The PDK used here is ASAP7 with modified .lib files: the timing, capacitance and power values were changed, while the .lef, .gds and wire RC files are unchanged. All results below are for the modified .lib, and differ from what the original PDK gives.

`src/rtl/ntt_coef_packer.sv`:
```
// Packs a stream of 12-bit coefficients, reduced mod Q, into 16-lane words.
// Drives the NTT core start/valid_input/din handshake for one polynomial per run.
module ntt_coef_packer #(
  parameter int DATA_WIDTH  = 12,
  parameter int LANES       = 16,
  parameter int INPUT_WIDTH = 192,
  parameter int N_WORDS     = 16,
  parameter int Q           = 3329
) (
  input  logic                   clk_i,
  input  logic                   rst_i,
  input  logic                   go_i,
  input  logic                   mode_i,
  input  logic                   s_valid,
  input  logic [DATA_WIDTH-1:0]  s_data,
  input  logic                   s_last,
  output logic                   s_ready,
  input  logic                   done_all,
  output logic                   start,
  output logic                   is_NTT,
  output logic                   valid_input,
  output logic [INPUT_WIDTH-1:0] din,
  output logic                   busy,
  output logic                   done_o,
  output logic                   err_range,
  output logic                   err_short
);

  localparam int LW = $clog2(LANES);
  localparam int WW = $clog2(N_WORDS);
  localparam logic [LW-1:0] LANE_END = LW'(LANES - 1);
  localparam logic [WW-1:0] WORD_END = WW'(N_WORDS - 1);
  localparam logic [DATA_WIDTH-1:0] QV = DATA_WIDTH'(Q);

  typedef enum logic [2:0] {
    S_IDLE, S_START, S_LOAD, S_PAD, S_WAIT, S_DONE
  } state_t;

  state_t                 state;
  logic [LW-1:0]          lane_cnt;
  logic [WW-1:0]          word_cnt;
  logic [INPUT_WIDTH-1:0] asm_q;

  logic                   xfer;
  logic                   over;
  logic [DATA_WIDTH-1:0]  red;
  logic [INPUT_WIDTH-1:0] word_nxt;
  logic                   lane_end;
  logic                   word_end;

  assign s_ready  = (state == S_LOAD);
  assign busy     = (state != S_IDLE);
  assign xfer     = s_valid && s_ready;
  assign lane_end = (lane_cnt == LANE_END);
  assign word_end = (word_cnt == WORD_END);

  // Single conditional subtraction and lane insert into the assembly word.
  always_comb begin
    over     = (s_data >= QV);
    red      = over ? s_data - QV : s_data;
    word_nxt = asm_q;
    word_nxt[lane_cnt*DATA_WIDTH +: DATA_WIDTH] = red;
  end

  // Run sequencer: load, optional zero padding, wait for core, completion.
  // Assembly register is cleared per word so unfilled lanes read as zero.
  always_ff @(posedge clk_i or negedge rst_i) begin
    if (!rst_i) begin
      state       <= S_IDLE;
      lane_cnt    <= '0;
      word_cnt    <= '0;
      asm_q       <= '0;
      din         <= '0;
      start       <= 1'b0;
      valid_input <= 1'b0;
      done_o      <= 1'b0;
      err_range   <= 1'b0;
      err_short   <= 1'b0;
      is_NTT      <= 1'b0;
    end else begin
      start       <= 1'b0;
      valid_input <= 1'b0;
      done_o      <= 1'b0;
      unique case (state)
        S_IDLE: begin
          if (go_i) begin
            state     <= S_START;
            start     <= 1'b1;
            is_NTT    <= mode_i;
            err_range <= 1'b0;
            err_short <= 1'b0;
            lane_cnt  <= '0;
            word_cnt  <= '0;
            asm_q     <= '0;
          end
        end
        S_START: state <= S_LOAD;
        S_LOAD: begin
          if (xfer) begin
            if (over) err_range <= 1'b1;
            if (lane_end || s_last) begin
              din         <= word_nxt;
              valid_input <= 1'b1;
              asm_q       <= '0;
              lane_cnt    <= '0;
              word_cnt    <= word_cnt + 1'b1;
              if (s_last && !(lane_end && word_end))
                err_short <= 1'b1;
              if (word_end)
                state <= S_WAIT;
              else if (s_last)
                state <= S_PAD;
            end else begin
              asm_q    <= word_nxt;
              lane_cnt <= lane_cnt + 1'b1;
            end
          end
        end
        S_PAD: begin
          din         <= '0;
          valid_input <= 1'b1;
          word_cnt    <= word_cnt + 1'b1;
          if (word_end) state <= S_WAIT;
        end
        S_WAIT: begin
          if (done_all) begin
            state  <= S_DONE;
            done_o <= 1'b1;
          end
        end
        S_DONE:  state <= S_IDLE;
        default: state <= S_IDLE;
      endcase
    end
  end

endmodule

```
`config.mk`:
```
export PLATFORM = asap7
export DESIGN_NAME = ntt_coef_packer
export DESIGN_NICKNAME = d
export VERILOG_FILES = /design/src/rtl/ntt_coef_packer.sv
export SDC_FILE = /design/constraint.sdc
export NUM_CORES = 1
export LEC_CHECK = 0
export BUFFER_PORTS_ARGS = -buffer_cell BUFx2_ASAP7_75t_R
export CORE_MARGIN = 0.5
export CORE_UTILIZATION = 42
export CORNER = TC
export CTS_BUF_LIST = BUFx2_ASAP7_75t_R BUFx4_ASAP7_75t_R BUFx8_ASAP7_75t_R
export DETAILED_ROUTE_END_ITERATION = 6
export GPL_ROUTABILITY_DRIVEN = 0
export PLACE_DENSITY = 0.74
export SKIP_CTS_REPAIR_TIMING = 1
export SLEW_MARGIN = 20
export SYNTH_ARGS = -nofsm -noshare
export SYNTH_HDL_FRONTEND = slang
export SYNTH_SLANG_ARGS = --single-unit
export TC_NLDM_LIB_FILES = /design/modified/asap7sc7p5t_AO_RVT_TT_nldm_211120.lib /design/modified/asap7sc7p5t_INVBUF_RVT_TT_nldm_220122.lib /design/modified/asap7sc7p5t_OA_RVT_TT_nldm_211120.lib /design/modified/asap7sc7p5t_SIMPLE_RVT_TT_nldm_211120.lib /design/modified/asap7sc7p5t_SEQ_RVT_TT_nldm_220123.lib
export TNS_END_PERCENT = 100
```
`constraint.sdc`:
```
# times in ps, capacitances in fF
create_clock -name clk_i -period 430 [get_ports clk_i]
set_input_delay 43 -clock clk_i [delete_from_list [all_inputs] [get_ports clk_i]]
set_output_delay 43 -clock clk_i [all_outputs]
set_load 2 [all_outputs]
```
`asap7_excerpts/config.mk`:
```
# From asap7/config.mk (excerpt)
# A value set with ?= is a default, which the design's own settings replace.
export DONT_USE_CELLS          = *x1p*_ASAP7* *xp*_ASAP7*
export DONT_USE_CELLS          += SDF* ICG*
export MIN_ROUTING_LAYER       ?= M2
export MIN_CLK_ROUTING_LAYER   ?= M4
export MAX_ROUTING_LAYER       ?= M7
```
`asap7_excerpts/tech.lef`:
```
# From asap7/lef/asap7_tech_1x_201209.lef (excerpt)
LAYER M2
  TYPE ROUTING ;
  DIRECTION HORIZONTAL ;
  WIDTH 0.018 ;
  PITCH 0.045 0.036 ;
END M2
LAYER M3
  TYPE ROUTING ;
  DIRECTION VERTICAL ;
  PITCH 0.036 ;
  WIDTH 0.018 ;
END M3
LAYER M4
  TYPE ROUTING ;
  DIRECTION HORIZONTAL ;
  PITCH 0.048 ;
  WIDTH 0.024 ;
END M4
LAYER M5
  TYPE ROUTING ;
  DIRECTION VERTICAL ;
  PITCH 0.048 ;
  WIDTH 0.024 ;
END M5
LAYER M6
  TYPE ROUTING ;
  DIRECTION HORIZONTAL ;
  PITCH 0.064 ;
  WIDTH 0.032 ;
END M6
LAYER M7
  TYPE ROUTING ;
  DIRECTION VERTICAL ;
  PITCH 0.064 ;
  WIDTH 0.032 ;
  TYPE ROUTING ;
  DIRECTION VERTICAL ;
END M7
# From asap7/lef/asap7sc7p5t_28_R_1x_220121a.lef (excerpt)
SITE asap7sc7p5t
  CLASS CORE ;
  SIZE 0.054 BY 0.270 ;
END asap7sc7p5t
```
`asap7_excerpts/setRC.tcl`:
```
# From asap7/setRC.tcl (excerpt)
# Resistance in kohm and capacitance in fF, per um of wire. Final timing uses extracted values instead.
set_layer_rc -layer M2 -resistance 4.62311E-02 -capacitance 1.84542E-01
set_layer_rc -layer M3 -resistance 3.63251E-02 -capacitance 1.53955E-01
set_layer_rc -layer M4 -resistance 2.03083E-02 -capacitance 1.89434E-01
set_layer_rc -layer M5 -resistance 1.93005E-02 -capacitance 1.71593E-01
set_layer_rc -layer M6 -resistance 1.18619E-02 -capacitance 1.76146E-01
set_layer_rc -layer M7 -resistance 1.25311E-02 -capacitance 1.47030E-01
set_wire_rc -signal -resistance 3.23151E-02 -capacitance 1.73323E-01
set_wire_rc -clock -resistance 5.13971E-02 -capacitance 1.44549E-01
```
`asap7_excerpts/modified/cells.lib`:
```
/* modified .lib (not the original values) */
/* Excerpt of the modified library that the flow read. It holds, for a selection of cell families,
   the type with the most total area after synthesis of run 1. Some cells of the worst setup path
   after synthesis of run 1 are included. Delay tables are given for some arcs of that path, cut to
   the rows and columns near its slews and loads. Of an arc's conditions, only those that set its
   delay on the path are kept. Further tables are examples, with their first few index points only.
   Units and nominal conditions, the same in each file, are given once. Other cells, attributes and
   tables are omitted. */
/* /design/modified/asap7sc7p5t_AO_RVT_TT_nldm_211120.lib (modified) */
library (asap7sc7p5t_AO_RVT_TT_nldm_211120) {
  delay_model : table_lookup;
  capacitive_load_unit (1,ff);
  leakage_power_unit : "1pW";
  time_unit : "1ps";
  voltage_unit : "1V";
  nom_voltage : 0.7;
  lu_table_template (delay_template_7x7_x1) {
    variable_1 : input_net_transition;
    variable_2 : total_output_net_capacitance;
  }
  power_lut_template (power_template_7x7_x1) {
    variable_1 : input_transition_time;
    variable_2 : total_output_net_capacitance;
  }
  cell (AO31x2_ASAP7_75t_R) {
    area : 0.23328;
    pin (Y) {
      direction : output;
      function : "(A1 * A2 * A3) + (B)";
      timing () {
        related_pin : "B";
        timing_sense : positive_unate;
        timing_type : combinational;
        when : "(A1 * A2 * !A3)";
        cell_rise (delay_template_7x7_x1) {
          index_1 ("10, 20, 40");
          index_2 ("1.44, 2.88, 5.76");
          values ( \
            "30.8521, 35.8044, 44.0988", \
            "34.9464, 39.9471, 48.3355", \
            "42.8456, 47.922, 56.3564" \
          );
        }
      }
    }
    pin (A1) {
      direction : input;
      capacitance : 0.919275;
      rise_capacitance : 0.909248;
      fall_capacitance : 0.919275;
    }
    pin (A2) {
      direction : input;
      capacitance : 0.85568;
      rise_capacitance : 0.85568;
      fall_capacitance : 0.854062;
    }
    pin (A3) {
      direction : input;
      capacitance : 0.84714;
      rise_capacitance : 0.84714;
      fall_capacitance : 0.844782;
    }
    pin (B) {
      direction : input;
      capacitance : 0.756773;
      rise_capacitance : 0.756773;
      fall_capacitance : 0.755753;
    }
  }
  cell (AO32x1_ASAP7_75t_R) {
    area : 0.11664;
    leakage_power () {
      value : 114.19;
    }
    pin (Y) {
      direction : output;
      function : "(A1 * A2 * A3) + (B1 * B2)";
      internal_power () {
        related_pin : "B2";
        when : "(!A1 * !A2 * !A3 * B1)";
        rise_power (power_template_7x7_x1) {
          index_1 ("5, 10");
          index_2 ("0.72, 1.44");
          values ( \
            "0.0729404, 0.0755859", \
            "0.0711484, 0.0737633" \
          );
        }
      }
    }
    pin (A1) {
      direction : input;
      capacitance : 0.416991;
      rise_capacitance : 0.413764;
      fall_capacitance : 0.416991;
    }
    pin (A2) {
      direction : input;
      capacitance : 0.346004;
      rise_capacitance : 0.346004;
      fall_capacitance : 0.342941;
    }
    pin (A3) {
      direction : input;
      capacitance : 0.386221;
      rise_capacitance : 0.386221;
      fall_capacitance : 0.382672;
    }
    pin (B1) {
      direction : input;
      capacitance : 0.367732;
      rise_capacitance : 0.367732;
      fall_capacitance : 0.367721;
    }
    pin (B2) {
      direction : input;
      capacitance : 0.33294;
      rise_capacitance : 0.33294;
      fall_capacitance : 0.328243;
    }
  }
}
/* /design/modified/asap7sc7p5t_INVBUF_RVT_TT_nldm_220122.lib (modified) */
library (asap7sc7p5t_INVBUF_RVT_TT_nldm_211120) {
  lu_table_template (delay_template_7x7_x1) {
    variable_1 : input_net_transition;
    variable_2 : total_output_net_capacitance;
  }
  power_lut_template (power_template_7x7_x1) {
    variable_1 : input_transition_time;
    variable_2 : total_output_net_capacitance;
  }
  cell (BUFx2_ASAP7_75t_R) {
    area : 0.0729;
    leakage_power () {
      value : 133.697;
    }
    pin (Y) {
      direction : output;
      function : "A";
      internal_power () {
        related_pin : "A";
        rise_power (power_template_7x7_x1) {
          index_1 ("5, 10, 20");
          index_2 ("1.44, 2.88");
          values ( \
            "0.116441, 0.12201", \
            "0.113999, 0.119105", \
            "0.108916, 0.112175" \
          );
        }
      }
    }
    pin (A) {
      direction : input;
      capacitance : 0.512908;
      rise_capacitance : 0.512908;
      fall_capacitance : 0.512861;
    }
  }
  cell (BUFx3_ASAP7_75t_R) {
    area : 0.08748;
    pin (Y) {
      direction : output;
      function : "A";
      timing () {
        related_pin : "A";
        timing_sense : positive_unate;
        timing_type : combinational;
        cell_rise (delay_template_7x7_x1) {
          index_1 ("10, 20, 40");
          index_2 ("1.44, 2.88, 5.76, 11.52, 23.04");
          values ( \
            "16.9369, 19.3081, 23.4846, 31.2905, 46.4984", \
            "20.1953, 22.5429, 26.6914, 34.4136, 49.627", \
            "25.3708, 27.7883, 32.0062, 39.8257, 55.0229" \
          );
        }
      }
    }
    pin (A) {
      direction : input;
      capacitance : 0.604406;
      rise_capacitance : 0.604406;
      fall_capacitance : 0.604383;
    }
  }
  cell (INVx1_ASAP7_75t_R) {
    area : 0.04374;
    leakage_power () {
      value : 61.3906;
    }
    pin (Y) {
      direction : output;
      function : "!A";
      timing () {
        related_pin : "A";
        timing_sense : negative_unate;
        timing_type : combinational;
        cell_fall (delay_template_7x7_x1) {
          index_1 ("40, 80, 160");
          index_2 ("2.88, 5.76");
          values ( \
            "41.5456, 59.2328", \
            "56.1023, 79.6708", \
            "74.9777, 107.701" \
          );
        }
      }
    }
    pin (A) {
      direction : input;
      capacitance : 0.588932;
      rise_capacitance : 0.588932;
      fall_capacitance : 0.588665;
    }
  }
}
/* /design/modified/asap7sc7p5t_OA_RVT_TT_nldm_211120.lib (modified) */
library (asap7sc7p5t_OA_RVT_TT_nldm_211120) {
  lu_table_template (delay_template_7x7_x1) {
    variable_1 : input_net_transition;
    variable_2 : total_output_net_capacitance;
  }
  cell (OAI22x1_ASAP7_75t_R) {
    area : 0.1458;
    leakage_power () {
      value : 314.94;
    }
    pin (Y) {
      direction : output;
      function : "(!A1 * !A2) + (!B1 * !B2)";
      timing () {
        related_pin : "A2";
        timing_sense : negative_unate;
        timing_type : combinational;
        when : "(!A1 * B1 * !B2)";
        cell_rise (delay_template_7x7_x1) {
          index_1 ("20, 40, 80");
          index_2 ("0.72, 1.44");
          values ( \
            "14.684, 17.8365", \
            "18.8401, 23.1228", \
            "24.7827, 30.311" \
          );
        }
      }
    }
    pin (A1) {
      direction : input;
      capacitance : 0.995351;
      rise_capacitance : 0.980425;
      fall_capacitance : 0.995351;
    }
    pin (A2) {
      direction : input;
      capacitance : 1.12363;
      rise_capacitance : 1.12363;
      fall_capacitance : 1.12185;
    }
    pin (B1) {
      direction : input;
      capacitance : 0.910236;
      rise_capacitance : 0.908674;
      fall_capacitance : 0.910236;
    }
    pin (B2) {
      direction : input;
      capacitance : 1.04326;
      rise_capacitance : 1.04326;
      fall_capacitance : 1.02886;
    }
  }
}
/* /design/modified/asap7sc7p5t_SIMPLE_RVT_TT_nldm_211120.lib (modified) */
library (asap7sc7p5t_SIMPLE_RVT_TT_nldm_211120) {
  lu_table_template (delay_template_7x7_x1) {
    variable_1 : input_net_transition;
    variable_2 : total_output_net_capacitance;
  }
  cell (AND2x2_ASAP7_75t_R) {
    area : 0.08748;
    leakage_power () {
      value : 163.267;
    }
    pin (Y) {
      direction : output;
      function : "(A * B)";
    }
    pin (A) {
      direction : input;
      capacitance : 0.362494;
      rise_capacitance : 0.362494;
      fall_capacitance : 0.352577;
    }
    pin (B) {
      direction : input;
      capacitance : 0.394741;
      rise_capacitance : 0.394519;
      fall_capacitance : 0.394741;
    }
  }
  cell (AND3x1_ASAP7_75t_R) {
    area : 0.08748;
    pin (Y) {
      direction : output;
      function : "(A * B * C)";
      timing () {
        related_pin : "C";
        timing_sense : positive_unate;
        timing_type : combinational;
        cell_rise (delay_template_7x7_x1) {
          index_1 ("20, 40");
          index_2 ("1.44, 2.88, 5.76");
          values ( \
            "44.9501, 54.6828, 72.5129", \
            "49.4703, 59.3492, 77.2655" \
          );
        }
      }
    }
    pin (A) {
      direction : input;
      capacitance : 0.442316;
      rise_capacitance : 0.441827;
      fall_capacitance : 0.442316;
    }
    pin (B) {
      direction : input;
      capacitance : 0.414761;
      rise_capacitance : 0.414761;
      fall_capacitance : 0.405826;
    }
    pin (C) {
      direction : input;
      capacitance : 0.414217;
      rise_capacitance : 0.414217;
      fall_capacitance : 0.404458;
    }
  }
  cell (NAND2x1_ASAP7_75t_R) {
    area : 0.08748;
    leakage_power () {
      value : 150.539;
    }
    pin (Y) {
      direction : output;
      function : "(!A) + (!B)";
      timing () {
        related_pin : "A";
        timing_sense : negative_unate;
        timing_type : combinational;
        cell_rise (delay_template_7x7_x1) {
          index_1 ("5, 10");
          index_2 ("0.72, 1.44");
          values ( \
            "16.0845, 20.679", \
            "18.7434, 23.4887" \
          );
        }
      }
    }
    pin (A) {
      direction : input;
      capacitance : 0.901067;
      rise_capacitance : 0.901067;
      fall_capacitance : 0.868114;
    }
    pin (B) {
      direction : input;
      capacitance : 0.901201;
      rise_capacitance : 0.899847;
      fall_capacitance : 0.901201;
    }
  }
  cell (NOR2x1_ASAP7_75t_R) {
    area : 0.08748;
    leakage_power () {
      value : 125.556;
    }
    pin (Y) {
      direction : output;
      function : "(!A * !B)";
      timing () {
        related_pin : "A";
        timing_sense : negative_unate;
        timing_type : combinational;
        cell_rise (delay_template_7x7_x1) {
          index_1 ("5, 10, 20");
          index_2 ("0.72, 1.44, 2.88");
          values ( \
            "9.02126, 11.7484, 17.1208", \
            "10.4828, 13.2314, 18.6318", \
            "12.8032, 15.8618, 21.2911" \
          );
        }
      }
    }
    pin (A) {
      direction : input;
      capacitance : 0.901224;
      rise_capacitance : 0.867369;
      fall_capacitance : 0.901224;
    }
    pin (B) {
      direction : input;
      capacitance : 0.915462;
      rise_capacitance : 0.915462;
      fall_capacitance : 0.913239;
    }
  }
  cell (OR2x2_ASAP7_75t_R) {
    area : 0.08748;
    leakage_power () {
      value : 243.301;
    }
    pin (Y) {
      direction : output;
      function : "(A) + (B)";
      timing () {
        related_pin : "A";
        timing_sense : positive_unate;
        timing_type : combinational;
        cell_rise (delay_template_7x7_x1) {
          index_1 ("5, 10, 20");
          index_2 ("1.44, 2.88, 5.76");
          values ( \
            "26.5399, 31.3793, 40.0363", \
            "29.0705, 33.9327, 42.5938", \
            "33.9008, 38.7003, 47.3577" \
          );
        }
      }
    }
    pin (A) {
      direction : input;
      capacitance : 0.395239;
      rise_capacitance : 0.386457;
      fall_capacitance : 0.395239;
    }
    pin (B) {
      direction : input;
      capacitance : 0.406196;
      rise_capacitance : 0.406196;
      fall_capacitance : 0.405256;
    }
  }
  cell (TIEHIx1_ASAP7_75t_R) {
    area : 0.04374;
    leakage_power () {
      value : 0.903138;
    }
    pin (H) {
      direction : output;
      function : "1";
    }
  }
  cell (XNOR2x2_ASAP7_75t_R) {
    area : 0.16038;
    leakage_power () {
      value : 435.228;
    }
    pin (Y) {
      direction : output;
      function : "(A * B) + (!A * !B)";
      timing () {
        related_pin : "A";
        timing_sense : positive_unate;
        timing_type : combinational;
        when : "B";
        cell_rise (delay_template_7x7_x1) {
          index_1 ("5, 10");
          index_2 ("1.44, 2.88");
          values ( \
            "21.4503, 25.0704", \
            "22.5813, 26.2009" \
          );
        }
      }
    }
    pin (A) {
      direction : input;
      capacitance : 0.700312;
      rise_capacitance : 0.697243;
      fall_capacitance : 0.700312;
    }
    pin (B) {
      direction : input;
      capacitance : 0.677051;
      rise_capacitance : 0.677051;
      fall_capacitance : 0.601754;
    }
  }
}
/* /design/modified/asap7sc7p5t_SEQ_RVT_TT_nldm_220123.lib (modified) */
library (asap7sc7p5t_SEQ_RVT_TT_nldm_220123) {
  lu_table_template (delay_template_7x7) {
    variable_1 : input_net_transition;
    variable_2 : total_output_net_capacitance;
  }
  power_lut_template (passive_power_template_7x1) {
    variable_1 : input_transition_time;
  }
  cell (DFFASRHQNx1_ASAP7_75t_R) {
    area : 0.37908;
    leakage_power () {
      value : 300.097;
    }
    pin (QN) {
      direction : output;
      function : "IQN";
      timing () {
        related_pin : "CLK";
        timing_sense : non_unate;
        timing_type : rising_edge;
        cell_rise (delay_template_7x7) {
          index_1 ("5, 10, 20");
          index_2 ("0.72, 1.44, 2.88");
          values ( \
            "64.6204, 71.1555, 81.902", \
            "66.7935, 73.3265, 84.0803", \
            "71.0213, 77.5761, 88.3183" \
          );
        }
      }
    }
    pin (CLK) {
      direction : input;
      capacitance : 0.453641;
      rise_capacitance : 0.453641;
      fall_capacitance : 0.451874;
      internal_power () {
        when : "(!D * !RESETN * !SETN * !QN)";
        rise_power (passive_power_template_7x1) {
          index_1 ("5, 10");
          values ( \
            "0.20026, 0.198081" \
          );
        }
      }
    }
    pin (D) {
      direction : input;
      capacitance : 0.550445;
      rise_capacitance : 0.550445;
      fall_capacitance : 0.54758;
    }
    pin (RESETN) {
      direction : input;
      capacitance : 0.724994;
      rise_capacitance : 0.724994;
      fall_capacitance : 0.722578;
    }
    pin (SETN) {
      direction : input;
      capacitance : 1.05786;
      rise_capacitance : 1.0557;
      fall_capacitance : 1.05786;
    }
    ff (IQN,IQNN) {
      clear : "!SETN";
      clocked_on : "CLK";
      next_state : "!D";
      preset : "!RESETN";
    }
  }
}
```
The following results are with the modified .lib, not the original.
== After elaboration in Yosys (flattened, before gate mapping) ==
Cells that the tools add are included.

* Flip-flop bits (word level): 401
* Bits in latches: 0
* Bits in writable memories: 0
* ROM bits: 0
* Output and inout port bits: 200
* Word-level logic and storage cells: 89
* Memories: 0

* $add $sub $neg: 4
* Multiply operators: 1
* Div/mod/pow operators: 0
* Order comparisons: 1
* Equality and inequality tests: 14
* Shift operators: 2
* Multiplexer cells: 39
* Bitwise gates (word level): 0
* Reduce and logical (&&, ||, !) cells: 17

{| class="wikitable"
|+ Operators by type and width
! cell !! count
|-
| $mux 192 || 5
|-
| $pmux 192 s2 || 2
|-
| $bwmux 192 || 1
|-
| $shift 12x34->192 const A || 1
|-
| $shiftx 12x34->192 || 1
|-
| $neg 8->34 || 1
|-
| $mux 3 || 7
|-
| $mux 4 || 5
|-
| $pmux 3 s5 || 1
|-
| $ge 12x12->1 const B || 1
|-
| $mux 1 || 12
|-
| $mux 12 || 1
|-
| $pmux 4 s3 || 1
|-
| $sub 12x12->12 const B || 1
|-
| $add 4x1->4 const B || 2
|-
| $eq 4x4->1 const B || 2
|-
| $ne 2x1->1 const B || 4
|-
| $pmux 4 s2 || 1
|-
| $reduce_and 4->1 || 2
|-
| $eq 3x2->1 const B || 2
|-
| $mul 4x2->6 const B || 1
|-
| $ne 2x2->1 const B || 3
|-
| $pmux 1 s2 || 3
|-
| $reduce_and 3->1 || 2
|-
| other kinds (12) || 16
|}

== Depth between registers and ports, before layout ==
Gate-level depths: netlist of run 1.

* Depth in word-level cells: 8
* Gate-level depth with buffers: 11
* Depth with buffers taken out: 7

== Worst setup path before layout of run 1 ==
OpenSTA, ideal clock, no wires.

* Path type: register to register
* Start: reg state[0]
* End: reg asm_q[134]
* Arrival: 425.6 ps
* Data required time: 396.5 ps
* Slack: -29.1 ps
* Cell stages (with the launch flop): 11
* Buffers on the path: 4
* Cell sequence: DFFASRHQNx1 -> BUFx2 -> AND4x1 -> BUFx3 -> AO31x2 -> BUFx3 -> AND3x1 -> BUFx2 -> AO21x1 -> INVx1 -> OAI22x1

* Longest elaborated chain between the ends: 4
* Elaborated cells on any way between the ends: 8

{| class="wikitable"
|+ Ends and longest elaborated chain
! what !! RTL line !! source
|-
| from (decl) || 39 || <nowiki>state_t state;</nowiki>
|-
| from (signal assigned) || 69 || <nowiki>state <= S_IDLE;</nowiki>
|-
| from (signal assigned) || 87 || <nowiki>state <= S_START;</nowiki>
|-
| from (signal assigned) || 97 || <nowiki>S_START: state <= S_LOAD;</nowiki>
|-
| $eq 3x2->1 || 51, 84 ||
|-
| $logic_and 1x1->1 || 53 || <nowiki>assign xfer = s_valid && s_ready;</nowiki>
|-
| $ne 2x1->1 (no source line) || - ||
|-
| $reduce_and 3->1 (no source line) || - ||
|-
| to (signal assigned) || 114 || <nowiki>asm_q <= word_nxt;</nowiki>
|-
| to (decl) || 42 || <nowiki>logic [INPUT_WIDTH-1:0] asm_q;</nowiki>
|}

Parallel ways exist; a longest one is shown, timed or not.
A chain may end at the register's enable or synchronous reset.

== Worst setup path after layout of run 1 ==
* Start: reg lane_cnt[2]
* End: reg din[48]

* Longest elaborated chain between the ends: 7
* Elaborated cells on any way between the ends: 12

{| class="wikitable"
|+ Ends and longest elaborated chain
! what !! RTL line !! source
|-
| from (decl) || 40 || <nowiki>logic [LW-1:0] lane_cnt;</nowiki>
|-
| from (signal assigned) || 115 || <nowiki>lane_cnt <= lane_cnt + 1'b1;</nowiki>
|-
| $mul 4x2->6 || 62 || <nowiki>word_nxt[lane_cnt*DATA_WIDTH +: DATA_WIDTH] = red;</nowiki>
|-
| $neg 8->34 || 62 ||
|-
| $shiftx 12x34->192 / $shift 12x34->192 (equally long branches) || 62 ||
|-
| $bwmux 192 || 62 ||
|-
| $mux 192 || 101 || <nowiki>if (lane_end || s_last) begin</nowiki>
|-
| $mux 192 || 99 || <nowiki>if (xfer) begin</nowiki>
|-
| $pmux 192 s2 || 84 || <nowiki>unique case (state)</nowiki>
|-
| to (signal assigned) || 102 || <nowiki>din <= word_nxt;</nowiki>
|-
| to (decl) || 22 || <nowiki>output logic [INPUT_WIDTH-1:0] din,</nowiki>
|}

Parallel ways exist; a longest one is shown, timed or not. The select of a mux whose other input is x is not followed.

== Cells and area after synthesis of run 1, for the excerpt's cell types ==
{| class="wikitable"
|+ Cells by type
! cell !! count !! area (um2)
|-
| DFFASRHQNx1 || 401 || 152.011
|-
| AO32x1 || 232 || 27.060
|-
| BUFx2 || 294 || 21.433
|-
| INVx1 || 377 || 16.490
|-
| NOR2x1 || 97 || 8.486
|-
| OAI22x1 || 36 || 5.249
|-
| AND2x2 || 52 || 4.549
|-
| NAND2x1 || 39 || 3.412
|-
| AND3x1 || 34 || 2.974
|-
| OR2x2 || 25 || 2.187
|-
| AO31x2 || 4 || 0.933
|-
| BUFx3 || 8 || 0.700
|-
| XNOR2x2 || 1 || 0.160
|-
| TIEHIx1 || 1 || 0.044
|-
| types not in the excerpt (26) || 455 || 48.872
|-
| total || 2,056 || 294.560
|}

== Cell delays on the worst setup path before layout of run 1 ==
OpenSTA, ideal clock, no wires.

* Path type: register to register
* Clock arrival at the launching flip-flop: 0.0 ps

{| class="wikitable"
|+ Arc by arc
! cell !! arc !! transitions !! input transition (ps) !! load capacitance (fF) !! cell delay (ps) !! arrival at the output (ps)
|-
| DFFASRHQNx1 || CLK->QN || rise->rise || 0.0 || 0.51 || 60.6 || 60.6
|-
| BUFx2 || A->Y || rise->rise || 21.4 || 5.59 || 31.3 || 91.8
|-
| AND4x1 || B->Y || rise->rise || 28.0 || 0.60 || 48.8 || 140.7
|-
| BUFx3 || A->Y || rise->rise || 20.9 || 5.45 || 26.5 || 167.1
|-
| AO31x2 || B->Y || rise->rise || 20.0 || 0.60 || 32.1 || 199.2
|-
| BUFx3 || A->Y || rise->rise || 12.6 || 6.14 || 24.8 || 224.0
|-
| AND3x1 || C->Y || rise->rise || 21.9 || 3.41 || 58.4 || 282.4
|-
| BUFx2 || A->Y || rise->rise || 53.8 || 4.43 || 36.5 || 318.9
|-
| AO21x1 || A1->Y || rise->rise || 24.0 || 3.53 || 40.8 || 359.7
|-
| INVx1 || A->Y || rise->fall || 44.2 || 3.37 || 46.2 || 405.9
|-
| OAI22x1 || A2->Y || fall->rise || 53.5 || 0.55 || 19.7 || 425.6
|}

* Arrival: 425.6 ps
* Data required time: 396.5 ps
* Slack: -29.1 ps

The following results are with the modified .lib, not the original.
==> results.md, run 1 <==
* Htree depth at 2
* Worst Setup End Kind: flip-flop
* Grt total ovfl at 0
* Final setup fails at 27
* Synth Area per Inst at 0.143 µm²
* Violated checks: negative hold slack, negative setup slack
* Critical Path AT at 513 ps
* PortBufs at between 200 and 250
* Most frequent CP cell: BUFx12f
* DRT Pass-1 Iters at 4
* Status: finished with violations
* Final Hold Vio Count at 1
* Crit path largest cell delay at ~81 ps
* Skew-Pair Late Insertion Delay at about 88 ps
* WP data required at a little over 500 ps
* Root Buffer: BUFx8
* Mapped Cells at between 2000 and 2500
* Die height at ~27 µm
* Placement-stage cell area at about 330 µm²
* Cts bufs inserted at 48
* Sequential area share after synthesis at roughly half
* Hold Crit Class: input port to async pin
* Hold slack at -0.359 ps
* Pre-CTS WS at -26.7 ps
* Fmax at between 2 and 2.5 GHz
* Leakage at 0.295 µW
* Cell variety after synth at 40
* RSZ-0062 raised after global routing: yes
* Min cycle time layout at around 440 ps
* Crit-path max FO at 8
* Slowest CP cell: DFFASRHQNx1
* Fillcell total at between 3000 and 4000
* Post-route ant nets at 0
* First-pass GRT wire length at around 12 mm
* Via density at 8.01
* Peak supply drop at approximately 0.0033 V
* CP Class: flip-flop to flip-flop
* Core region area at 692 µm²
* Drt wl/cell at ~2.8 µm
* Synth warn at 1
* Clk sinks at approximately 400
* Die W at about 27 µm
* Slew Limit Fails at 0
* Number of DRC markers in iteration 0 at between 700 and 800
* Largest net degree at the start of global routing at 98
* Vias in the first global route at 20182
* DR vias at about 23000
* Worst reg2reg path depth at 10
* FF+latch count, synth at about 400
* Area grow syn2layout at 18.0%
* Rows at 97
* Die area at 755 µm²
* CTS tree: built
* Register clock-pin slew on the reported worst setup and hold paths at approximately 16 ps
* Boundary Pins at ~220
* Kind of start point of the critical path: flip-flop
* Share of cells above drive strength 1 at 27.0%
* Slew headroom at a little under a third
* Gr usage total at between 10 and 15%
* Power Dens Cells at between 6000 and 7000 mW/mm²
* Worst-path cell chain: BUFx6f -> OR4x1 -> AO21x1 -> NAND2x1 -> NAND2x2 -> BUFx6f -> BUFx12f -> BUFx12f -> BUFx12f -> AO222x2
* Final period utilization at 101%
* Pin slew with the least headroom to its limit at between 200 and 250 ps
* Most frequent cells in the layout: DFFASRHQNx1 (401), TIEHIx1 (401), INVx1 (372), BUFx2 (239)
* Ant. Diodes at 0
* Final Skew at around 6 ps
* Finished Cell Area at 347 µm²
* Clock buffer depth at 3
* Synth Cell Area at about 290 µm²
* Final Util at 50.2%
* Final WS setup at -5.86 ps
* DP HPWL at 5.81 mm
* DRC errors left at 0
* Total negative slack at -76.7 ps
* WL final at a little over 8 mm
* Initial core utilization at a little over two fifths
* Max Cap Violations at 0
* Nets at roughly 2600
==> state kept, by name, indices dropped and copies added (netlist names) <==
name / flops
is_NTT: 1
asm_q: 192
word_cnt: 4
state: 3
err_short: 1
din: 192
lane_cnt: 4
err_range: 1
done_o: 1
valid_input: 1
start: 1
==> critical path, delay by kind of cell (launching register included) <==
| kind | cells | cell delay [ps] |
|---|---|---|
| flops | 1 | 81 |
| simple gates | 3 | 122 |
| compound gates | 2 | 95 |
| buf+inv | 5 | 116 |
==> where the power goes <==
group	internal [µW]	switching, µW	leakage, µW
logic	328	746	0.220
clock network	364	390	0.0166
registers	535	30.7	0.0588
total	1230	1170	0.295
==> per-layer routing <==
metal | track usage (%) | up-vias | part of all wire [%] | routed length, µm
M5 | 2.58 | 2 | 3.2 | 261
M4 | 4.12 | 289 | 18 | 1480
M3 | 25.1 | 2553 | 49 | 3990
M1 | - | 7733 | - | -
M2 | 29.5 | 12655 | 30 | 2480
M7 | 0 | - | 0 | 0
M6 | 0 | 0 | 0.024 | 2
==> per-stage QoR <==
step                      power (µW)  instances
after floorplan                 1250       2456
after global placement          1540       2793
after detailed placement        1560       2793
after CTS                       2300       2876
after global routing            2470       2901
final                           2390       2901
==> worst paths after layout <==
| kind | startpoint | slack [ps] | to |
|---|---|---|---|
| worst max-delay path | lane_cnt[2] | -6 | din[48] |
| worst min-delay path | rst_i | -0.4 | lane_cnt[3] |
| worst max register to register | lane_cnt[2] | -6 | din[48] |
| worst min register to register | asm_q[112] | 67 | asm_q[112] |
| max in group asynchronous | rst_i | 330 | asm_q[35] |
| min in group clk_i | go_i | 10 | start |
==> Yosys cell counts (all sizes together) <==
cell	n	area, µm²
AO222	39	6.82
AOI211	2	0.350
NAND3	4	0.642
AOI21	12	1.40
OA31	1	0.219
BUF	309	23.2
OR2	26	2.30
AO31	4	0.933
TIEHI	1	0.0437
AND3	34	2.97
NOR3	4	0.642
NAND2	39	3.41
AND5	2	0.233
OR4	16	1.66
AND2	53	4.69
AO22	21	2.78
DFFASRHQN	401	152
XNOR2	1	0.160
INV	377	16.5
NOR2	97	8.49
OA22	1	0.146
OR3	14	1.22
AO21	240	21.0
AOI22	3	0.437
OA21	24	2.45
OA211	30	3.50
OAI22	36	5.25
AO32	232	27.1
AND4	6	0.612
OR5	2	0.233
OAI21	17	1.98
AO221	7	1.02
OA222	1	0.175
==> logic make-up (layout without fill, tap and decap cells) <==
kind of cell | after synthesis | after routing | share of synthesized area (%)
AO/OA/AOI/OAI | 670 | 673 | 25.6
XOR/XNOR | 1 | 1 | 0.0544
buffers and inverters | 686 | 885 | 13.5
flip-flops | 401 | 401 | 51.6
other | 1 | 401 | 0.0148
AND/OR/NAND/NOR | 297 | 297 | 9.21
==> layout make-up <==
type,count,area [µm²],area share [%]
clock buffers,79,12.4,3.57
repair buffers,425,37.4,10.8
multi-input cells,971,104,29.9
clock inverters,4,0.335,0.0965
tie cells,401,17.5,5.05
flip-flops and latches,401,152,43.8
well taps,243,7.09,2.04
inverters,377,16.7,4.79
Power figures use the tool's default switching activity.
==> run 2, diff against run 1 <==
--- a/config.mk
+++ b/config.mk
@@ -12,7 +12,7 @@
 export CTS_BUF_LIST = BUFx2_ASAP7_75t_R BUFx4_ASAP7_75t_R BUFx8_ASAP7_75t_R
 export DETAILED_ROUTE_END_ITERATION = 6
 export GPL_ROUTABILITY_DRIVEN = 0
-export PLACE_DENSITY = 0.74
+export PLACE_DENSITY = 0.7
 export SKIP_CTS_REPAIR_TIMING = 1
 export SLEW_MARGIN = 20
 export SYNTH_ARGS = -nofsm -noshare
The following results are with the modified .lib, not the original.
==> run 2 against run 1 <==
Net effect: the run ends with negative setup slack unresolved; combinational power is essentially flat; power down 2.3%; final area shrank 0.42%; core utilization fell by 0.21 points; clock skew increased by 0.39 ps; via count is 0.30% lower; wire length grew 0.45%; sequential cell count is the same; critical path depth decreased by 2; critical endpoint is now din[115]; highest routed layer is now M5.
==> results.md, run 2 (synthesis results as in run 1) <==
* Min cycle time layout at 434 ps (was 436 ps)
* Max Cap Violations at 0 (unchanged)
* Cts bufs inserted at 48 (unchanged)
* Grt total ovfl at 0 (unchanged)
* Violated checks: negative setup slack (was negative hold slack, negative setup slack)
* Htree depth at 2 (unchanged)
* Finished Cell Area at 346 µm² (was 347 µm²)
* Power Dens Cells at 6760 mW/mm² (was 6890 mW/mm²)
* Final period utilization at 101% (about the same)
* Kind of start point of the critical path: flip-flop (unchanged)
* First-pass GRT wire length at 12.1 mm (was 11.9 mm)
* DR vias at 23162 (was 23232)
* Final non-filler cell total at 2899 (was 2901)
* DRT Pass-1 Iters at 5 (was 4)
* Slew headroom at 26.5% (was 30.8%)
* CTS tree: built (unchanged)
* Most frequent cells in the layout: DFFASRHQNx1 (401), TIEHIx1 (401), INVx1 (372), BUFx2 (238), AO32x1 (232) (was DFFASRHQNx1 (401), TIEHIx1 (401), INVx1 (372), BUFx2 (239))
* Rows at 97 (unchanged)
* Peak supply drop at 0.00253 V (was 0.00326 V)
* Die height at 27.5 µm (unchanged)
* Slew Limit Fails at 0 (unchanged)
* Die area at 755 µm² (unchanged)
* Largest net degree at the start of global routing at 91 (was 98)
* Worst reg2reg path depth at 8 (was 10)
* Final setup fails at 71 (was 27)
* Boundary Pins at 219 (unchanged)
* WL final at 8.25 mm (was 8.21 mm)
* Drt wl/cell at 2.85 µm (was 2.83 µm)
* Fillcell total at 3444 (was 3317)
* Nets at 2645 (was 2644)
* Placement-stage cell area at 331 µm² (about the same)
* Largest registers: asm_q x192, din x192 (unchanged)
* CP Class: flip-flop to flip-flop (unchanged)
* Fmax at 2.30 GHz (was 2.29 GHz)
* Pre-CTS WS at -17.2 ps (was -26.7 ps)
* Ant. Diodes at 0 (unchanged)
* Initial core utilization at 42.6% (unchanged)
* Share of cells above drive strength 1 at 27.0% (about the same)
* Gr usage total at 12.7% (was 12.5%)
* Post-route ant nets at 0 (unchanged)
* Hold Crit Class: input port to async pin (unchanged)
* Final WS setup at -4.31 ps (was -5.86 ps)
* Number of DRC markers in iteration 0 at 823 (was 717)
* Total power at 2340 µW (was 2390 µW)
* Dpl cells at 2798 (was 2793)
* Pin slew with the least headroom to its limit at 235 ps (was 221 ps)
* FF-to-FF setup slack at -4 ps (was -6 ps)
* RSZ-0062 raised after global routing: yes (unchanged)
* Core region area at 692 µm² (unchanged)
* Root Buffer: BUFx8 (unchanged)
* PortBufs at 218 (unchanged)
* Critical Path AT at 511 ps (was 513 ps)
* Area grow syn2layout at 17.5% (was 18.0%)
* RR Startpoint: lane_cnt[0] (was lane_cnt[2])
* Via density at 7.99 (was 8.01)
* WP data required at 507 ps (was 508 ps)
* Die W at 27.5 µm (unchanged)
* Worst R2R End: din[115] (was din[48])
* Clock buffer depth at 3 (unchanged)
* Crit-path max FO at 23 (was 8)
* Final Hold Vio Count at 0 (was 1)
* Worst Setup End Kind: flip-flop (unchanged)
* Vias in the first global route at 20140 (was 20182)
* Leakage at 0.292 µW (was 0.295 µW)
* Register clock-pin slew on the reported worst setup and hold paths at 15 ps (was 16 ps)
* Clk sinks at 401 (unchanged)
* Skew-Pair Late Insertion Delay at 87 ps (was 88 ps)
* DRC errors left at 0 (unchanged)
* Status: finished with violations (unchanged)
* Final Skew at 6.41 ps (was 6.02 ps)
* DP HPWL at 5.85 mm (was 5.81 mm)
-- run 2: changes by cell type in the layout (fill, tap and decap cells not counted), moves of 2 or more --
cell	before	now
INVx3	1	3
BUFx6f	36	34
BUFx3	151	161
BUFx12f	5	2
BUFx4f	4	1
AND2x2	44	48
BUFx8	66	62
AND2x4	9	5
AO21x1	231	229
-- run 2: critical path: stages, from the launching register on --
cell and delay (ps):
DFFASRHQNx1 98, OR4x1 80, AO21x1 44, NAND2x1 34, NAND2x2 28, BUFx6f 30, BUFx6f 31, AO32x1 43
AO31x2 27
-- run 2: worst max path at each step --
stage	from	end	slack (ps)
after floorplan	state[1]	asm_q[45]	0.3
after global placement	s_data[2]	din[54]	-14
after detailed placement	s_data[2]	din[54]	-17
after CTS	lane_cnt[3]	asm_q[107]	-13
after global routing	lane_cnt[0]	din[172]	-15
final	lane_cnt[0]	din[115]	-4
-- run 2: metal layers --
metal	global-route usage, %	wire length, µm
M7	0	0
M2	30.6	2600
M3	26.1	4090
M6	0	0
M5	2.06	208
M4	3.47	1350
-- run 2: final cells by class --
class | instances | area, µm² | share of cell area (%)
clock buffer | 75 | 11.6 | 3.35
clock inverter | 5 | 0.365 | 0.105
inverter | 377 | 16.6 | 4.81
multi-input combinational | 970 | 104 | 30.0
sequential | 401 | 152 | 43.9
tap | 243 | 7.09 | 2.05
tie | 401 | 17.5 | 5.07
timing repair buffer | 427 | 37.0 | 10.7
-- run 2: power by group --
group | switching [µW] | total [µW] | internal [µW]
Sequential | 31.8 | 567 | 535
Combinational | 733 | 1050 | 317
Clock | 381 | 721 | 340
Total | 1150 | 2340 | 1190
-- run 2: stage by stage --
step           hold slack [ps]  TNS [ps]  utilization [%]
2_1_floorplan             16.3         0                -
3_5_place_dp              51.5      -678             47.8
4_1_cts                  -44.1      -255             49.6
5_1_grt                   8.75      -858             50.0
3_3_place_gp              53.0      -328             47.8
6_report                  12.3      -140             50.0
==> run 3, diff against run 2 <==
--- a/config.mk
+++ b/config.mk
@@ -6,7 +6,6 @@
 export NUM_CORES = 1
 export LEC_CHECK = 0
 export BUFFER_PORTS_ARGS = -buffer_cell BUFx2_ASAP7_75t_R
-export CORE_MARGIN = 0.5
 export CORE_UTILIZATION = 42
 export CORNER = TC
 export CTS_BUF_LIST = BUFx2_ASAP7_75t_R BUFx4_ASAP7_75t_R BUFx8_ASAP7_75t_R
The following results are with the modified .lib, not the original.
==> run 3 against run 2 <==
Net effect: the flow still finishes with violations (negative setup slack); largest cell class unchanged; power increased by 0.56%; sequential share of layout area about the same; first-iteration DRC count decreased by 10%; highest routed layer unchanged; final area about the same; core utilization about the same.
==> results.md, run 3 (synthesis results as in run 1) <==
* Clk sinks at 401 (unchanged)
* Power Dens Cells at 6790 mW/mm² (was 6760 mW/mm²)
* Skew-Pair Late Insertion Delay at 88 ps (was 87 ps)
* Number of DRC markers in iteration 0 at 739 (was 823)
* WP data required at 508 ps (was 507 ps)
* Slowest CP cell: DFFASRHQNx1 (unchanged)
* RSZ-0062 raised after global routing: yes (unchanged)
* Leakage at 0.293 µW (was 0.292 µW)
* PortBufs at 218 (unchanged)
* Clock buffer depth at 3 (unchanged)
* Share of cells above drive strength 1 at 27.1% (was 27.0%)
* Buf+Inv Stages, Crit Path at 5 (was 2)
* Slew Limit Fails at 0 (unchanged)
* Critical Path AT at 519 ps (was 511 ps)
* Root Buffer: BUFx8 (unchanged)
* DP HPWL at 6.00 mm (was 5.85 mm)
* Fillcell total at 3390 (was 3444)
* Pre-CTS WS at -11.1 ps (was -17.2 ps)
* Pin slew with the least headroom to its limit at 279 ps (was 235 ps)
* Worst Setup End Kind: flip-flop (unchanged)
* RR Startpoint: lane_cnt[2] (was lane_cnt[0])
* Min cycle time layout at 441 ps (was 434 ps)
* Ant. Diodes at 0 (unchanged)
* Gr usage total at 12.1% (was 12.7%)
* Kind of start point of the critical path: flip-flop (unchanged)
* Hold Crit Class: input port to flip-flop (was input port to async pin)
* Final WS setup at -11.4 ps (was -4.31 ps)
* Violated checks: negative setup slack (unchanged)
* Register clock-pin slew on the reported worst setup and hold paths at 15 ps (about the same)
* Post-route ant nets at 0 (unchanged)
* Boundary Pins at 219 (unchanged)
* Area grow syn2layout at 17.6% (was 17.5%)
* Nets at 2654 (was 2645)
* Status: finished with violations (unchanged)
* Hold Path Origin: go_i
* Grt peak-use layer: M2 (unchanged)
* Final Hold Vio Count at 0 (unchanged)
* DRT Pass-1 Iters at 4 (was 5)
* Peak supply drop at 0.00256 V (was 0.00253 V)
* DRC errors left at 0 (unchanged)
* Hold slack at 11.1 ps (was 12.3 ps)
* M4 Usage GRT at 4.49% (was 3.47%)
* Final Skew at 5.64 ps (was 6.41 ps)
* Cell type group with the largest total delay on the critical path: buffers and inverters (was simple AND/OR/NAND/NOR gates)
* Max Cap Violations at 0 (unchanged)
* WL final at 8.43 mm (was 8.25 mm)
* Total negative slack at -667 ps (was -140 ps)
* Final period utilization at 103% (was 101%)
* Die height at 28.5 µm (was 27.5 µm)
* Worst setup path start: lane_cnt[2] (was lane_cnt[0])
* CTS tree: built (unchanged)
* Worst-path cell chain: BUFx6f -> OR4x1 -> AO21x1 -> NAND2x1 -> NAND2x1 -> BUFx10 -> BUFx6f -> BUFx3 -> BUFx6f -> AO32x1 (was OR4x1 -> AO21x1 -> NAND2x1 -> NAND2x2 -> BUFx6f -> BUFx6f -> AO32x1 -> AO31x2)
* Most frequent cells in the layout: DFFASRHQNx1 (401), TIEHIx1 (401), INVx1 (371), BUFx2 (244), AO32x1 (232) (was DFFASRHQNx1 (401), TIEHIx1 (401), INVx1 (372), BUFx2 (238), AO32x1 (232))
* Fmax at 2.27 GHz (was 2.30 GHz)
* Rows at 97 (unchanged)
* Die W at 28.5 µm (was 27.5 µm)
* Die area at 811 µm² (was 755 µm²)
* Largest net degree at the start of global routing at 97 (was 91)
* Crit-path max FO at 22 (was 23)
* First-pass GRT wire length at 12.2 mm (was 12.1 mm)
* Via density at 8.00 (was 7.99)
* Htree depth at 2 (unchanged)
* Most frequent CP cell: BUFx6f (unchanged)
* Global routing M3 resource utilization at 24.5% (was 26.1%)
* CP Class: flip-flop to flip-flop (unchanged)
* Initial core utilization at 42.6% (unchanged)
* Vias in the first global route at 20331 (was 20140)
* M2 GRT Util at 28.4% (was 30.6%)
* Cts bufs inserted at 49 (was 48)
* Slew headroom at 12.9% (was 26.5%)
* DR vias at 23271 (was 23162)
* Largest registers: asm_q x192, din x192 (unchanged)
* Crit path largest cell delay at 82 ps (was 98 ps)
* Grt total ovfl at 0 (unchanged)
* Final setup fails at 105 (was 71)
* Drt wl/cell at 2.90 µm (was 2.85 µm)
* Core region area at 692 µm² (unchanged)
[run 3: cell type report]
cell class / instances / area, µm² / share of cell area [%]
Tie cell: 401 / 17.5 / 5.07
Tap cell: 243 / 7.09 / 2.05
Clock inverter: 7 / 0.496 / 0.143
Clock buffer: 76 / 11.5 / 3.31
Inverter: 377 / 16.6 / 4.80
Multi-Input combinational cell: 968 / 103 / 29.8
Sequential cell: 401 / 152 / 43.9
Timing Repair Buffer: 437 / 37.9 / 10.9
[run 3: worst reg2reg max path: cells and delay by family (launching register included)]
kind,cells,stage delay [ps]
and+or+nand+nor,3,123
DFF,1,82
buffers and inverters,5,139
AOI/OAI and AO/OA,2,89
[run 3: metal layers]
| layer | up-vias | wire length [µm] | part of all wire [%] |
|---|---|---|---|
| M1 | 7746 | - | - |
| M2 | 12872 | 2620 | 31 |
| M3 | 2385 | 4130 | 49 |
| M4 | 268 | 1440 | 17 |
| M5 | 0 | 230 | 2.7 |
| M6 | 0 | 0 | 0 |
| M7 | - | 0 | 0 |
[run 3: stage by stage]
step	cells	util [%]	total power (µW)	cell area [µm²]
finish	2910	50.1	2350	346
detailed placement	2799	47.9	1570	331
floorplan	2456	-	1250	312
CTS	2882	49.6	2290	343
global placement	2799	47.9	1560	331
global route	2910	50.1	2430	346
[run 3: where the power goes]
part	internal [µW]	leakage [µW]	switching, µW
Combinational	323	0.219	741
Sequential	535	0.0588	27.6
Clock	335	0.0154	389
Total	1190	0.293	1160
[run 3: final timing paths]
path / slack [ps] / depth (start not counted) / to
worst max-delay path: -11 / 10 / din[2]
worst min-delay path: 11 / 3 / start
worst max register to register: -11 / 10 / din[2]
worst min register to register: 68 / 1 / asm_q[82]
max in group asynchronous: 288 / 6 / asm_q[133]
min in group asynchronous: 12 / 5 / din[75]
